This run uses the ASAP7 PDK with modified .lib files. The gates' delay, capacitance and power values were changed, so the results differ from those of the original ASAP7. The other PDK files (.lef, .gds, wire RC) are unchanged.

==> config.mk <==
export PLATFORM = asap7
export DESIGN_NAME = svc_rst_seq
export DESIGN_NICKNAME = d
export VERILOG_FILES = /design/src/rtl/svc_rst_seq.sv
export SDC_FILE = /design/constraint.sdc
export NUM_CORES = 1
export LEC_CHECK = 0
export BUFFER_PORTS_ARGS = -buffer_cell BUFx2_ASAP7_75t_R
export CAP_MARGIN = 20
export CORE_UTILIZATION = 25
export CORNER = WC
export DETAILED_ROUTE_END_ITERATION = 10
export SKIP_CTS_REPAIR_TIMING = 1
export SLEW_MARGIN = 20
export SYNTH_ARGS = -nofsm -noshare
export SYNTH_HDL_FRONTEND = slang
export SYNTH_SLANG_ARGS = --single-unit
export WC_NLDM_LIB_FILES = /design/modified/asap7sc7p5t_AO_RVT_SS_nldm_211120.lib /design/modified/asap7sc7p5t_INVBUF_RVT_SS_nldm_220122.lib /design/modified/asap7sc7p5t_OA_RVT_SS_nldm_211120.lib /design/modified/asap7sc7p5t_SIMPLE_RVT_SS_nldm_211120.lib /design/modified/asap7sc7p5t_SEQ_RVT_SS_nldm_220123.lib
==> constraint.sdc <==
# times in ps, capacitances in fF
create_clock -name clk -period 360 [get_ports clk]
set_input_delay 72 -clock clk [delete_from_list [all_inputs] [get_ports clk]]
set_output_delay 72 -clock clk [all_outputs]
set_load 5 [all_outputs]
==> src/rtl/svc_rst_seq.sv <==
// Multi-channel reset sequencer: holds all channel resets for HOLD_CYCLES, then
// releases them one by one every STAGGER_CYCLES; software can re-run the sequence.
module svc_rst_seq #(
  parameter int unsigned NUM_CH         = 4,
  parameter int unsigned HOLD_CYCLES    = 16,
  parameter int unsigned STAGGER_CYCLES = 4,
  parameter int unsigned COUNT_W        = 8
) (
  input  logic               clk,
  input  logic               rst,
  input  logic               sw_rst_req,
  output logic               sw_rst_ack,
  output logic [NUM_CH-1:0]  ch_rst,
  output logic               ready,
  output logic [COUNT_W-1:0] rst_count
);

  localparam int unsigned MaxCnt = (HOLD_CYCLES > STAGGER_CYCLES) ? HOLD_CYCLES : STAGGER_CYCLES;
  localparam int unsigned CntW   = (MaxCnt > 1) ? $clog2(MaxCnt) : 1;

  localparam logic [CntW-1:0]    HoldLast  = CntW'(HOLD_CYCLES - 1);
  localparam logic [CntW-1:0]    StagLast  = CntW'(STAGGER_CYCLES - 1);
  localparam logic [CntW-1:0]    CntOne    = CntW'(1);
  localparam logic [COUNT_W-1:0] CountOne  = COUNT_W'(1);

  typedef enum logic [1:0] {StAssert, StRelease, StReady} state_e;

  state_e          state_q;
  logic [CntW-1:0] cnt_q;
  logic            sw_pending_q;

  always_ff @(posedge clk) begin
    if (rst) begin
      state_q      <= StAssert;
      cnt_q        <= '0;
      ch_rst       <= '1;
      ready        <= 1'b0;
      sw_rst_ack   <= 1'b0;
      rst_count    <= '0;
      sw_pending_q <= 1'b0;
    end else if (sw_rst_req) begin
      // A request in any state restarts the hold and re-asserts every channel.
      state_q      <= StAssert;
      cnt_q        <= '0;
      ch_rst       <= '1;
      ready        <= 1'b0;
      sw_rst_ack   <= 1'b0;
      sw_pending_q <= 1'b1;
    end else begin
      sw_rst_ack <= 1'b0;
      unique case (state_q)
        StAssert: begin
          if (cnt_q == HoldLast) begin
            state_q <= StRelease;
            cnt_q   <= '0;
            ch_rst  <= ch_rst << 1;
          end else begin
            cnt_q <= cnt_q + CntOne;
          end
        end
        StRelease: begin
          // Zeros shift in from bit 0, so bit k is released k-th.
          if (ch_rst == '0) begin
            state_q      <= StReady;
            ready        <= 1'b1;
            sw_rst_ack   <= sw_pending_q;
            sw_pending_q <= 1'b0;
            if (rst_count != '1) begin
              rst_count <= rst_count + CountOne;
            end
          end else if (cnt_q == StagLast) begin
            cnt_q  <= '0;
            ch_rst <= ch_rst << 1;
          end else begin
            cnt_q <= cnt_q + CntOne;
          end
        end
        StReady: begin
          state_q <= StReady;
        end
        default: begin
          state_q <= StAssert;
          cnt_q   <= '0;
          ch_rst  <= '1;
          ready   <= 1'b0;
        end
      endcase
    end
  end

endmodule
==> asap7_excerpts/config.mk <==
# From asap7/config.mk (excerpt)
# A value set with ?= is a default, which the design's own settings replace.
export DONT_USE_CELLS          = *x1p*_ASAP7* *xp*_ASAP7*
export DONT_USE_CELLS          += SDF* ICG*
export MIN_ROUTING_LAYER       ?= M2
export MIN_CLK_ROUTING_LAYER   ?= M4
export MAX_ROUTING_LAYER       ?= M7
==> asap7_excerpts/tech.lef <==
# From asap7/lef/asap7_tech_1x_201209.lef (excerpt)
LAYER M1
  TYPE ROUTING ;
  DIRECTION VERTICAL ;
  PITCH 0.036 ;
  WIDTH 0.018 ;
END M1
LAYER M2
  TYPE ROUTING ;
  DIRECTION HORIZONTAL ;
  WIDTH 0.018 ;
  PITCH 0.045 0.036 ;
END M2
LAYER M3
  TYPE ROUTING ;
  DIRECTION VERTICAL ;
  PITCH 0.036 ;
  WIDTH 0.018 ;
END M3
LAYER M4
  TYPE ROUTING ;
  DIRECTION HORIZONTAL ;
  PITCH 0.048 ;
  WIDTH 0.024 ;
END M4
LAYER M5
  TYPE ROUTING ;
  DIRECTION VERTICAL ;
  PITCH 0.048 ;
  WIDTH 0.024 ;
END M5
LAYER M6
  TYPE ROUTING ;
  DIRECTION HORIZONTAL ;
  PITCH 0.064 ;
  WIDTH 0.032 ;
END M6
LAYER M7
  TYPE ROUTING ;
  DIRECTION VERTICAL ;
  PITCH 0.064 ;
  WIDTH 0.032 ;
  TYPE ROUTING ;
  DIRECTION VERTICAL ;
END M7
# From asap7/lef/asap7sc7p5t_28_R_1x_220121a.lef (excerpt)
SITE asap7sc7p5t
  CLASS CORE ;
  SIZE 0.054 BY 0.270 ;
END asap7sc7p5t
==> asap7_excerpts/setRC.tcl <==
# From asap7/setRC.tcl (excerpt)
# kohm/um and fF/um, for estimates until the routed wires are extracted.
set_layer_rc -layer M2 -resistance 4.62311E-02 -capacitance 1.84542E-01
set_layer_rc -layer M3 -resistance 3.63251E-02 -capacitance 1.53955E-01
set_layer_rc -layer M4 -resistance 2.03083E-02 -capacitance 1.89434E-01
set_layer_rc -layer M5 -resistance 1.93005E-02 -capacitance 1.71593E-01
set_layer_rc -layer M6 -resistance 1.18619E-02 -capacitance 1.76146E-01
set_layer_rc -layer M7 -resistance 1.25311E-02 -capacitance 1.47030E-01
set_wire_rc -signal -resistance 3.23151E-02 -capacitance 1.73323E-01
set_wire_rc -clock -resistance 5.13971E-02 -capacitance 1.44549E-01
==> asap7_excerpts/modified/cells.lib <==
/* Modified .lib (not the original ASAP7 values) */
/* Excerpt of the modified library that the flow read. It holds, for a selection of cell families,
   the type with the most instances after synthesis of the first run. It also covers part of the
   worst setup path after synthesis of the first run. Some of that path's arcs have their delay
   table, with only the index points near the path's slews and loads. Of an arc's conditions, only
   those that set its delay on the path are kept. Further tables are examples, with their first few
   index points only. All files have the units and conditions of the first. Other cells, attributes
   and tables are omitted. */
/* /design/modified/asap7sc7p5t_AO_RVT_SS_nldm_211120.lib (modified) */
library (asap7sc7p5t_AO_RVT_SS_nldm_211120) {
  delay_model : table_lookup;
  capacitive_load_unit (1,ff);
  leakage_power_unit : "1pW";
  time_unit : "1ps";
  voltage_unit : "1V";
  nom_voltage : 0.63;
  lu_table_template (delay_template_7x7_x1) {
    variable_1 : input_net_transition;
    variable_2 : total_output_net_capacitance;
  }
  cell (AO21x1_ASAP7_75t_R) {
    area : 0.08748;
    leakage_power () {
      value : 1483.88;
    }
    pin (Y) {
      direction : output;
      function : "(A1 * A2) + (B)";
      timing () {
        related_pin : "A1";
        timing_sense : positive_unate;
        timing_type : combinational;
        cell_rise (delay_template_7x7_x1) {
          index_1 ("10, 20, 40, 80");
          index_2 ("0.72, 1.44");
          values ( \
            "19.5971, 23.5666", \
            "21.4423, 25.3859", \
            "24.7513, 28.7443", \
            "29.6627, 33.7081" \
          );
        }
      }
    }
    pin (A1) {
      direction : input;
      capacitance : 0.421895;
    }
    pin (A2) {
      direction : input;
      capacitance : 0.433167;
    }
    pin (B) {
      direction : input;
      capacitance : 0.433896;
    }
  }
}
/* /design/modified/asap7sc7p5t_INVBUF_RVT_SS_nldm_220122.lib (modified) */
library (asap7sc7p5t_INVBUF_RVT_SS_nldm_211120) {
  lu_table_template (delay_template_7x7_x1) {
    variable_1 : input_net_transition;
    variable_2 : total_output_net_capacitance;
  }
  power_lut_template (power_template_7x7_x1) {
    variable_1 : input_transition_time;
    variable_2 : total_output_net_capacitance;
  }
  cell (BUFx2_ASAP7_75t_R) {
    area : 0.0729;
    leakage_power () {
      value : 886.373;
    }
    pin (Y) {
      direction : output;
      function : "A";
    }
    pin (A) {
      direction : input;
      capacitance : 0.5065;
    }
  }
  cell (BUFx6f_ASAP7_75t_R) {
    area : 0.1458;
    pin (Y) {
      direction : output;
      function : "A";
      timing () {
        related_pin : "A";
        timing_sense : positive_unate;
        timing_type : combinational;
        cell_rise (delay_template_7x7_x1) {
          index_1 ("10, 20");
          index_2 ("2.88, 5.76");
          values ( \
            "13.9099, 16.2984", \
            "16.176, 18.5048" \
          );
        }
      }
    }
    pin (A) {
      direction : input;
      capacitance : 1.11924;
    }
  }
  cell (INVx1_ASAP7_75t_R) {
    area : 0.04374;
    leakage_power () {
      value : 325.293;
    }
    pin (Y) {
      direction : output;
      function : "!A";
      timing () {
        related_pin : "A";
        timing_sense : negative_unate;
        timing_type : combinational;
        cell_rise (delay_template_7x7_x1) {
          index_1 ("5, 10, 20");
          index_2 ("0.72, 1.44, 2.88");
          values ( \
            "8.84307, 13.0147, 21.252", \
            "10.4179, 14.6183, 22.8651", \
            "13.5369, 17.8256, 26.0909" \
          );
        }
      }
      internal_power () {
        related_pin : "A";
        rise_power (power_template_7x7_x1) {
          index_1 ("5, 10, 20");
          index_2 ("0.72, 1.44");
          values ( \
            "0.113137, 0.114883", \
            "0.109902, 0.112392", \
            "0.106197, 0.107918" \
          );
        }
      }
    }
    pin (A) {
      direction : input;
      capacitance : 0.387773;
    }
  }
}
/* /design/modified/asap7sc7p5t_OA_RVT_SS_nldm_211120.lib (modified) */
library (asap7sc7p5t_OA_RVT_SS_nldm_211120) {
  lu_table_template (delay_template_7x7_x1) {
    variable_1 : input_net_transition;
    variable_2 : total_output_net_capacitance;
  }
  cell (OA211x2_ASAP7_75t_R) {
    area : 0.11664;
    leakage_power () {
      value : 1055.02;
    }
    pin (Y) {
      direction : output;
      function : "(A1 * B * C) + (A2 * B * C)";
      timing () {
        related_pin : "B";
        timing_sense : positive_unate;
        timing_type : combinational;
        when : "(A1 * !A2 * C)";
        cell_rise (delay_template_7x7_x1) {
          index_1 ("5, 10");
          index_2 ("1.44, 2.88");
          values ( \
            "41.1922, 48.0771", \
            "42.6745, 49.5883" \
          );
        }
      }
    }
    pin (A1) {
      direction : input;
      capacitance : 0.447993;
    }
    pin (A2) {
      direction : input;
      capacitance : 0.476589;
    }
    pin (B) {
      direction : input;
      capacitance : 0.361293;
    }
    pin (C) {
      direction : input;
      capacitance : 0.371404;
    }
  }
}
/* /design/modified/asap7sc7p5t_SIMPLE_RVT_SS_nldm_211120.lib (modified) */
library (asap7sc7p5t_SIMPLE_RVT_SS_nldm_211120) {
  lu_table_template (delay_template_7x7_x1) {
    variable_1 : input_net_transition;
    variable_2 : total_output_net_capacitance;
  }
  power_lut_template (power_template_7x7_x1) {
    variable_1 : input_transition_time;
    variable_2 : total_output_net_capacitance;
  }
  cell (AND3x1_ASAP7_75t_R) {
    area : 0.08748;
    leakage_power () {
      value : 784.056;
    }
    pin (Y) {
      direction : output;
      function : "(A * B * C)";
      internal_power () {
        related_pin : "C";
        rise_power (power_template_7x7_x1) {
          index_1 ("5, 10, 20");
          index_2 ("0.72, 1.44, 2.88");
          values ( \
            "0.0775402, 0.0804216, 0.0833844", \
            "0.0756897, 0.0785071, 0.0814668", \
            "0.073112, 0.075751, 0.0786472" \
          );
        }
      }
    }
    pin (A) {
      direction : input;
      capacitance : 0.455394;
    }
    pin (B) {
      direction : input;
      capacitance : 0.42424;
    }
    pin (C) {
      direction : input;
      capacitance : 0.423585;
    }
  }
  cell (AND4x1_ASAP7_75t_R) {
    area : 0.10206;
    pin (Y) {
      direction : output;
      function : "(A * B * C * D)";
      timing () {
        related_pin : "D";
        timing_sense : positive_unate;
        timing_type : combinational;
        cell_rise (delay_template_7x7_x1) {
          index_1 ("10, 20, 40, 80, 160");
          index_2 ("0.72, 1.44");
          values ( \
            "27.6059, 31.6367", \
            "28.7854, 32.8268", \
            "30.8704, 34.8905", \
            "34.2171, 38.3748", \
            "39.4546, 43.6949" \
          );
        }
      }
    }
    pin (A) {
      direction : input;
      capacitance : 0.459041;
    }
    pin (B) {
      direction : input;
      capacitance : 0.424081;
    }
    pin (C) {
      direction : input;
      capacitance : 0.421066;
    }
    pin (D) {
      direction : input;
      capacitance : 0.436979;
    }
  }
  cell (NAND3x1_ASAP7_75t_R) {
    area : 0.16038;
    leakage_power () {
      value : 731.887;
    }
    pin (Y) {
      direction : output;
      function : "(!A) + (!B) + (!C)";
      timing () {
        related_pin : "A";
        timing_sense : negative_unate;
        timing_type : combinational;
        cell_rise (delay_template_7x7_x1) {
          index_1 ("5, 10, 20");
          index_2 ("0.72, 1.44");
          values ( \
            "10.2141, 13.8551", \
            "11.2641, 14.843", \
            "13.7349, 17.2394" \
          );
        }
      }
    }
    pin (A) {
      direction : input;
      capacitance : 1.0004;
    }
    pin (B) {
      direction : input;
      capacitance : 0.972021;
    }
    pin (C) {
      direction : input;
      capacitance : 0.929002;
    }
  }
  cell (NOR2x1_ASAP7_75t_R) {
    area : 0.08748;
    leakage_power () {
      value : 1176.7;
    }
    pin (Y) {
      direction : output;
      function : "(!A * !B)";
      timing () {
        related_pin : "A";
        timing_sense : negative_unate;
        timing_type : combinational;
        cell_rise (delay_template_7x7_x1) {
          index_1 ("5, 10");
          index_2 ("0.72, 1.44, 2.88");
          values ( \
            "10.1796, 13.5742, 20.2893", \
            "11.3711, 14.7908, 21.5335" \
          );
        }
      }
    }
    pin (A) {
      direction : input;
      capacitance : 0.629937;
    }
    pin (B) {
      direction : input;
      capacitance : 0.640288;
    }
  }
  cell (OR4x1_ASAP7_75t_R) {
    area : 0.10206;
    leakage_power () {
      value : 506.146;
    }
    pin (Y) {
      direction : output;
      function : "(A) + (B) + (C) + (D)";
      timing () {
        related_pin : "A";
        timing_sense : positive_unate;
        timing_type : combinational;
        cell_rise (delay_template_7x7_x1) {
          index_1 ("5, 10");
          index_2 ("0.72, 1.44");
          values ( \
            "13.7266, 17.2013", \
            "15.0609, 18.5363" \
          );
        }
      }
    }
    pin (A) {
      direction : input;
      capacitance : 0.376712;
    }
    pin (B) {
      direction : input;
      capacitance : 0.346718;
    }
    pin (C) {
      direction : input;
      capacitance : 0.34398;
    }
    pin (D) {
      direction : input;
      capacitance : 0.356963;
    }
  }
}
/* /design/modified/asap7sc7p5t_SEQ_RVT_SS_nldm_220123.lib (modified) */
library (asap7sc7p5t_SEQ_RVT_SS_nldm_220123) {
  lu_table_template (delay_template_7x7) {
    variable_1 : input_net_transition;
    variable_2 : total_output_net_capacitance;
  }
  power_lut_template (passive_power_template_7x1) {
    variable_1 : input_transition_time;
  }
  cell (DFFHQNx1_ASAP7_75t_R) {
    area : 0.2916;
    leakage_power () {
      value : 3116.76;
    }
    pin (QN) {
      direction : output;
      function : "IQN";
      timing () {
        related_pin : "CLK";
        timing_sense : non_unate;
        timing_type : rising_edge;
        cell_rise (delay_template_7x7) {
          index_1 ("5, 10");
          index_2 ("0.72, 1.44, 2.88, 5.76");
          values ( \
            "62.6931, 69.6466, 81.0326, 100.244", \
            "64.3375, 71.2862, 82.6776, 101.885" \
          );
        }
      }
    }
    pin (CLK) {
      direction : input;
      capacitance : 0.366243;
      internal_power () {
        when : "(!D * !QN)";
        fall_power (passive_power_template_7x1) {
          index_1 ("5, 10");
          values ( \
            "0.631823, 0.628879" \
          );
        }
      }
    }
    pin (D) {
      direction : input;
      capacitance : 0.430275;
    }
    ff (IQN,IQNN) {
      clocked_on : "CLK";
      next_state : "!D";
    }
  }
}
The following results are with the modified .lib, not the original.
[Use of the excerpt's cells after synthesis of the first run]
Instances and area
  INVx1: count 22, total area 0.962 µm²
  DFFHQNx1: count 21, total area 6.124 µm²
  AND3x1: count 16, total area 1.400 µm²
  AO21x1: count 7, total area 0.612 µm²
  BUFx2: count 7, total area 0.510 µm²
  OR4x1: count 5, total area 0.510 µm²
  NAND3x1: count 3, total area 0.481 µm²
  OA211x2: count 3, total area 0.350 µm²
  AND4x1: count 3, total area 0.306 µm²
  NOR2x1: count 3, total area 0.262 µm²
  BUFx6f: count 1, total area 0.146 µm²
  types not in the excerpt (16): count 43, total area 5.103 µm²
  all cells: count 134, total area 16.767 µm²

[Worst setup path after synthesis of the first run, arc by arc]
Ideal clock, no wire load.
Launch
  path kind: register -> register
  clock arrival at the launching flip-flop: 0.0 ps
Arc by arc
  DFFHQNx1: pins CLK->QN, transitions rise->rise, input transition 0.0 ps, fanout 4, load capacitance 2.27 fF, arc delay 74.5 ps, output arrival 74.5 ps
  AND4x1: pins D->Y, transitions rise->rise, input transition 45.9 ps, fanout 1, load capacitance 1.12 fF, arc delay 33.6 ps, output arrival 108.1 ps
  BUFx6f: pins A->Y, transitions rise->rise, input transition 17.8 ps, fanout 7, load capacitance 5.05 fF, arc delay 17.4 ps, output arrival 125.6 ps
  AND4x1: pins D->Y, transitions rise->rise, input transition 11.3 ps, fanout 1, load capacitance 0.51 fF, arc delay 26.6 ps, output arrival 152.2 ps
  BUFx2: pins A->Y, transitions rise->rise, input transition 13.1 ps, fanout 9, load capacitance 5.66 fF, arc delay 26.0 ps, output arrival 178.2 ps
  AO21x1: pins A1->Y, transitions rise->rise, input transition 28.2 ps, fanout 1, load capacitance 0.36 fF, arc delay 20.8 ps, output arrival 199.0 ps
  OA211x2: pins B->Y, transitions rise->rise, input transition 9.8 ps, fanout 1, load capacitance 0.59 fF, arc delay 38.5 ps, output arrival 237.5 ps
  BUFx3: pins A->Y, transitions rise->rise, input transition 19.2 ps, fanout 1, load capacitance 0.43 fF, arc delay 15.0 ps, output arrival 252.6 ps
At the end point
  data arrival time: 252.6 ps
  required time: 336.1 ps
  path slack: 83.6 ps

The following results are with the modified .lib, not the original.
==> metrics.txt, run 1 <==
CP max stage cell DFFHQNx1; hold_sp rst; critical path capture point type flop; Slew @ Worst Pin 111.9 ps; Seq/Total Area, Yosys 0.3652; final period utilization 0.7845; Yosys warning count 1; routing usage on M2 0.07994; Hold Crit Depth 2; clock skew approximately 4 ps; layout net count 150; Post-Syn Area roughly 17 µm²; Synth async-reset ratio 0; Hold Path End rst_count[7]; First-pass DRT Iterations 3; die area between 100 and 150 µm²; required time of the worst setup path about 380 ps; grt M4 use 0.01169; antenna viol nets, final 0; hold crit path type in -> reg; Syn Area/Cell about 0.13 µm²; Main synth FF type DFFHQNx1; Design Area, Final a little under 20 µm²; GR Util M3 0.06935; Max Clk Rate about 3.5 GHz; Clock Latency Late Sink 41 ps; r2r worst-path depth 4; CP max stage delay a little under 90 ps; largest net degree at the start of global routing 13; worst reg2reg path startpoint ch_rst[0]; vias about 1,200; diode count 0; PD cells approximately 5500 nW/µm²; Hold Vio Cnt, Final 0; die height between 10 and 15 µm; CTS Buffer Depth 2; fillers 311; I/O Pins 17; Placeable Area 66.05 µm²; CP Launch Type flop; Period minus WS final ~280 ps; FP Rows 30; H-tree depth 1; fin cells 206; final setup vio count 0; cts bufs inserted 3; CTS sink cnt 21; Min Hold Slack 39.58 ps; dpl hpwl about 210 µm; Placer Congestion around 0.55; Syn Inst Count 134; Critical Path Most Common Cell AND4x1; GRT Util Overall 0.03591; CP cell instances AND4x1, AND4x1, AO21x1, OA211x2; # port buffers 16; fin. max-slew vios 0; CTS tree done; syn_nets approximately 140; Finished Core Util 0.2921; Area after DPL between 15 and 20 µm²; Syn-to-layout area delta 15.04%; setup tns final 0 ps; 1st-iter DRT viols 25; maximum vdd drop roughly 1.2 mV; Root Driver BUFx2; Initial Utilization 0.2539; first-pass GRT wire length 476 µm; post-synth cell types 27; leakage approximately 0.16 µW; Critical R2R Capture rst_count[6]; status finished, final reports clean; DRC Markers 0; Slew HR 0.6504; Inst Count DP roughly 200; remaining global-route overflow 0; Crit path arrival time around 310 ps; Post-Route WL roughly 280 µm; buffers and inverters on the worst path 0; drt wl/cell 1.335 µm; Max Cap Violations 0; grt peak-use layer M2; vias in the first global route approximately 1,200; RSZ-0062 raised after global routing false; proportion of layout cells with a drive suffix above 1 0.2740; setup slack, reg-to-reg just under 80 ps; die span in x just over 10 µm; Yosys reg bits 21; Max FO, Critical Path 9; kind of critical path reg -> reg; kind of cell adding the most delay to the critical path simple AND/OR/NAND/NOR gates; Clock transition at path regs ~30 ps; Via density between 5 and 6
-- power breakdown --
part	total [µW]	internal (µW)	leakage (µW)	switching, µW
Sequential	76.8	76.5	0.0562	0.294
Combinational	3.90	1.87	0.0999	1.93
Clock	24.9	9.74	0.00182	15.1
-- cells in the final DEF, fill, tap and decap left out, drive strengths merged --
cell type / synthesis / routed
AND2: 5 / 5
AND3: 16 / 16
AND4: 3 / 3
AND5: 4 / 4
AO21: 7 / 7
AO31: 2 / 2
AOI21: 5 / 5
AOI211: 2 / 2
AOI221: 1 / 1
BUF: 10 / 21
DFFHQN: 21 / 21
INV: 23 / 24
NAND2: 3 / 3
NAND3: 4 / 4
NOR2: 3 / 3
NOR3: 1 / 1
OA21: 3 / 3
OA211: 3 / 3
OAI21: 3 / 3
OR2: 3 / 3
OR3: 3 / 3
OR4: 5 / 5
OR5: 4 / 4
-- worst max-delay path by stage --
stage            startpoint            to  slack [ps]  cells past startpoint
6_report          ch_rst[0]  rst_count[6]          78                      4
3_3_place_gp   rst_count[1]  rst_count[3]          79                      4
2_1_floorplan     ch_rst[0]  rst_count[6]          84                      7
4_1_cts        rst_count[1]  rst_count[3]          78                      4
3_5_place_dp      ch_rst[0]  rst_count[6]          75                      4
5_1_grt        rst_count[1]  rst_count[3]          67                      4
-- sequential cells by signal (all words and copies together), names as in the netlist --
signal / cells
sw_pending_q: 1
ch_rst: 4
cnt_q: 4
sw_rst_ack: 1
ready: 1
rst_count: 8
state_q: 2
-- cell type report --
type                       instances  area, µm²  share of cell area
clock buffer                       3     0.2187             0.01134
clock inverter                     1    0.07290            0.003779
inverter                          23      1.021             0.05291
multi-input combinational         80      8.792              0.4558
sequential                        21      6.124              0.3175
tap                               60      1.750             0.09070
timing repair buffer              18      1.312             0.06803
-- logic make-up after synthesis --
kind of cell,after synthesis,synth area share
AOI/OAI and AO/OA,26,0.1922
buffers and inverters,33,0.1104
DFF,21,0.3652
and+or+nand+nor,54,0.3322
-- per-layer routing --
layer	vias up	routed length [µm]	part of all wire
M1	490	-	-
M2	612	115	0.42
M3	38	136	0.49
M4	17	12	0.044
M5	0	10	0.036
M6	0	0	0
M7	-	0	0
-- through the flow --
| stage | total power [µW] | setup slack, ps |
|---|---|---|
| after floorplan | 82.91 | 83.57 |
| after global placement | 83.56 | 79.12 |
| after detailed placement | 83.57 | 75.38 |
| after CTS | 106.5 | 78.30 |
| after global routing | 108.3 | 67.35 |
| final | 105.6 | 77.57 |
-- worst register-to-register path: stages, from the launching register on --
cell	delay [ps]
DFFHQNx1	87
AND4x1	55
AND4x1	59
AO21x1	28
OA211x2	38
-- Yosys cell counts, types with 4 or more instances --
library cell,count,area (µm²)
INVx1,22,0.9623
AND5x1,4,0.4666
OR5x1,4,0.4666
BUFx2,7,0.5103
DFFHQNx1,21,6.124
OR4x1,5,0.5103
AO21x1,7,0.6124
AOI21x1,5,0.5832
AND3x1,16,1.400
AND2x2,5,0.4374
No activity file was read; power rests on OpenSTA's default activity.
==> run 2, diff against run 1 <==
==> constraint.sdc (replaced) <==
# times in ps, capacitances in fF
create_clock -name clk -period 270 [get_ports clk]
set_input_delay 54 -clock clk [delete_from_list [all_inputs] [get_ports clk]]
set_output_delay 54 -clock clk [all_outputs]
set_load 5 [all_outputs]
The following results are with the modified .lib, not the original.
==> run 2 against run 1 <==
Against the previous run:
- die area unchanged
- clock skew down 0.77 ps
- via count up 5.6%
- flip-flop and latch count did not move
- non-clock buffer count rose by 17
- clock power grew 35%
- routed wire length increased by 8.4%
- sequential power grew 33%
- critical path type unchanged
- fmax rose by 7.6%
==> metrics.txt, run 2 (synthesis gave the netlist of run 1 again) <==
Setup Slack @ Placement 3.583 ps (-71.80 ps); CTS Buffer Depth 2 (unchanged); Min Hold Slack 22.54 ps (-17.04 ps); CP max stage cell DFFHQNx1; clock skew 3.327 ps (-0.7654 ps); Area after DPL 20.24 µm² (+6.5%); CTS sink cnt 21 (unchanged); Design Area, Final 20.54 µm² (+6.5%); die span in x 10.19 µm (unchanged); most frequent cells in the layout BUFx2 (38), INVx1 (22), DFFHQNx1 (21); die height 10.19 µm (unchanged); Clock transition at path regs 32 ps (+2 ps); vias in the first global route 1,216 (+4.6%); CTS tree done; RSZ-0062 raised after global routing false; FP Rows 30 (unchanged); leakage 0.1724 µW (+9.2%); drt wl/cell 1.336 µm (+0.10%); Slew HR 0.8213 (+0.1708); Max Cap Violations 0 (unchanged); H-tree depth 1 (unchanged); maximum vdd drop 1.153 mV (-2.5%); remaining global-route overflow 0 (unchanged); dpl hpwl 233.1 µm (+9.0%); GRT Util Overall 0.03972 (+0.003816); 1st-iter DRT viols 48 (+92%); cts bufs inserted 3 (unchanged); proportion of layout cells with a drive suffix above 1 0.3558 (+0.08186); final setup vio count 0 (unchanged); CP cell instances OR5x1, BUFx2, OR5x1, OA211x2; hold crit path type in -> reg; fin. max-slew vios 0 (unchanged); final period utilization 0.9721 (+0.1875); fillers 304 (-2.3%); leading registers by flop count rst_count: 8 flops, ch_rst: 4 flops, cnt_q: 4 flops; Hold Vio Cnt, Final 0 (unchanged); Post-Route WL 298 µm (+8.4%); required time of the worst setup path 310 ps (-74 ps); antenna viol nets, final 0 (unchanged); Period minus WS final 262.5 ps (-19.97 ps); Initial Utilization 0.2539 (unchanged); layout net count 167 (+11%); vias 1,222 (+5.6%); critical path capture point type flop; PD cells 6890 nW/µm² (+26%); die area 103.8 µm² (unchanged); most common cell after layout, fill and taps aside BUFx2; Max Clk Rate 3.810 GHz (+7.6%); Syn-to-layout area delta 22.52%; Slew @ Worst Pin 57.20 ps (-54.67 ps); max reg flops 8 (unchanged); DRC Markers 0 (unchanged); Clock Latency Late Sink 41 ps (about the same); I/O Pins 17 (unchanged); most flop-heavy register rst_count; Placer Congestion 0.5527 (-0.34%); Max FO, Critical Path 4 (-5); CP Launch Type flop; # port buffers 16 (unchanged); Placeable Area 66.05 µm² (unchanged); Critical Path Most Common Cell OR5x1; first-pass GRT wire length 511 µm (+7.4%); CP max stage delay 85 ps (-2 ps); Crit path arrival time 303 ps (-4 ps); Root Driver BUFx2; status finished, final reports clean; fin worst setup slack 7.542 ps (-70.03 ps); kind of critical path reg -> reg; largest net degree at the start of global routing 14 (+1); Via density 5.480 (-2.4%); First-pass DRT Iterations 3 (unchanged); diode count 0 (unchanged)
## run 2: cell count changes in the layout (fill, tap and decap cells not counted), sizes merged
cell,delta
BUF,+17
## run 2: power by group
group | total, µW | switching (µW) | internal (µW)
registers | 102 | 0.232 | 102
clock network | 33.7 | 20.7 | 13.0
logic | 5.65 | 2.84 | 2.70
total | 142 | 23.7 | 118
## run 2: worst paths after layout
path / start / endpoint / slack, ps / cells past startpoint
setup reg to reg: rst_count[4] / rst_count[6] / 8 / 4
hold reg to reg: sw_pending_q / sw_rst_ack / 68 / 2
setup / recovery: rst_count[4] / rst_count[6] / 8 / 4
hold / removal: rst / rst_count[7] / 23 / 2
## run 2: final cells by class
class	instances	area, µm²	share of cell area
Clock inverter	1	0.07290	0.003549
Multi-Input combinational cell	80	8.806	0.4287
Inverter	23	1.021	0.04968
Sequential cell	21	6.124	0.2981
Timing Repair Buffer	35	2.552	0.1242
Tap cell	60	1.750	0.08517
Clock buffer	3	0.2187	0.01065
## run 2: critical path: cells and delay by family (launching register included)
kind	cells	cell delay, ps
AO/OA/AOI/OAI	1	52
buffers and inverters	1	21
flip-flops	1	85
AND/OR/NAND/NOR	2	104
## run 2: metrics by stage
step                instances  TNS (ps)  utilization  total power [µW]
finish                    223         0       0.3110             141.5
detailed placement        219         0       0.3064             111.7
floorplan                 134    -2.077            -             110.5
global placement          219         0       0.3064             111.6
CTS                       223         0       0.3108             142.8
global route              223         0       0.3110             144.8
## run 2: routing by layer
metal | part of all wire | track usage | wire (µm) | vias up
M1 | - | - | - | 524
M2 | 0.41 | 0.08276 | 123 | 638
M3 | 0.49 | 0.07957 | 145 | 43
M4 | 0.047 | 0.01210 | 14 | 17
M5 | 0.047 | 0.01931 | 14 | 0
M6 | 0 | 0 | 0 | 0
M7 | 0 | 0 | 0 | -
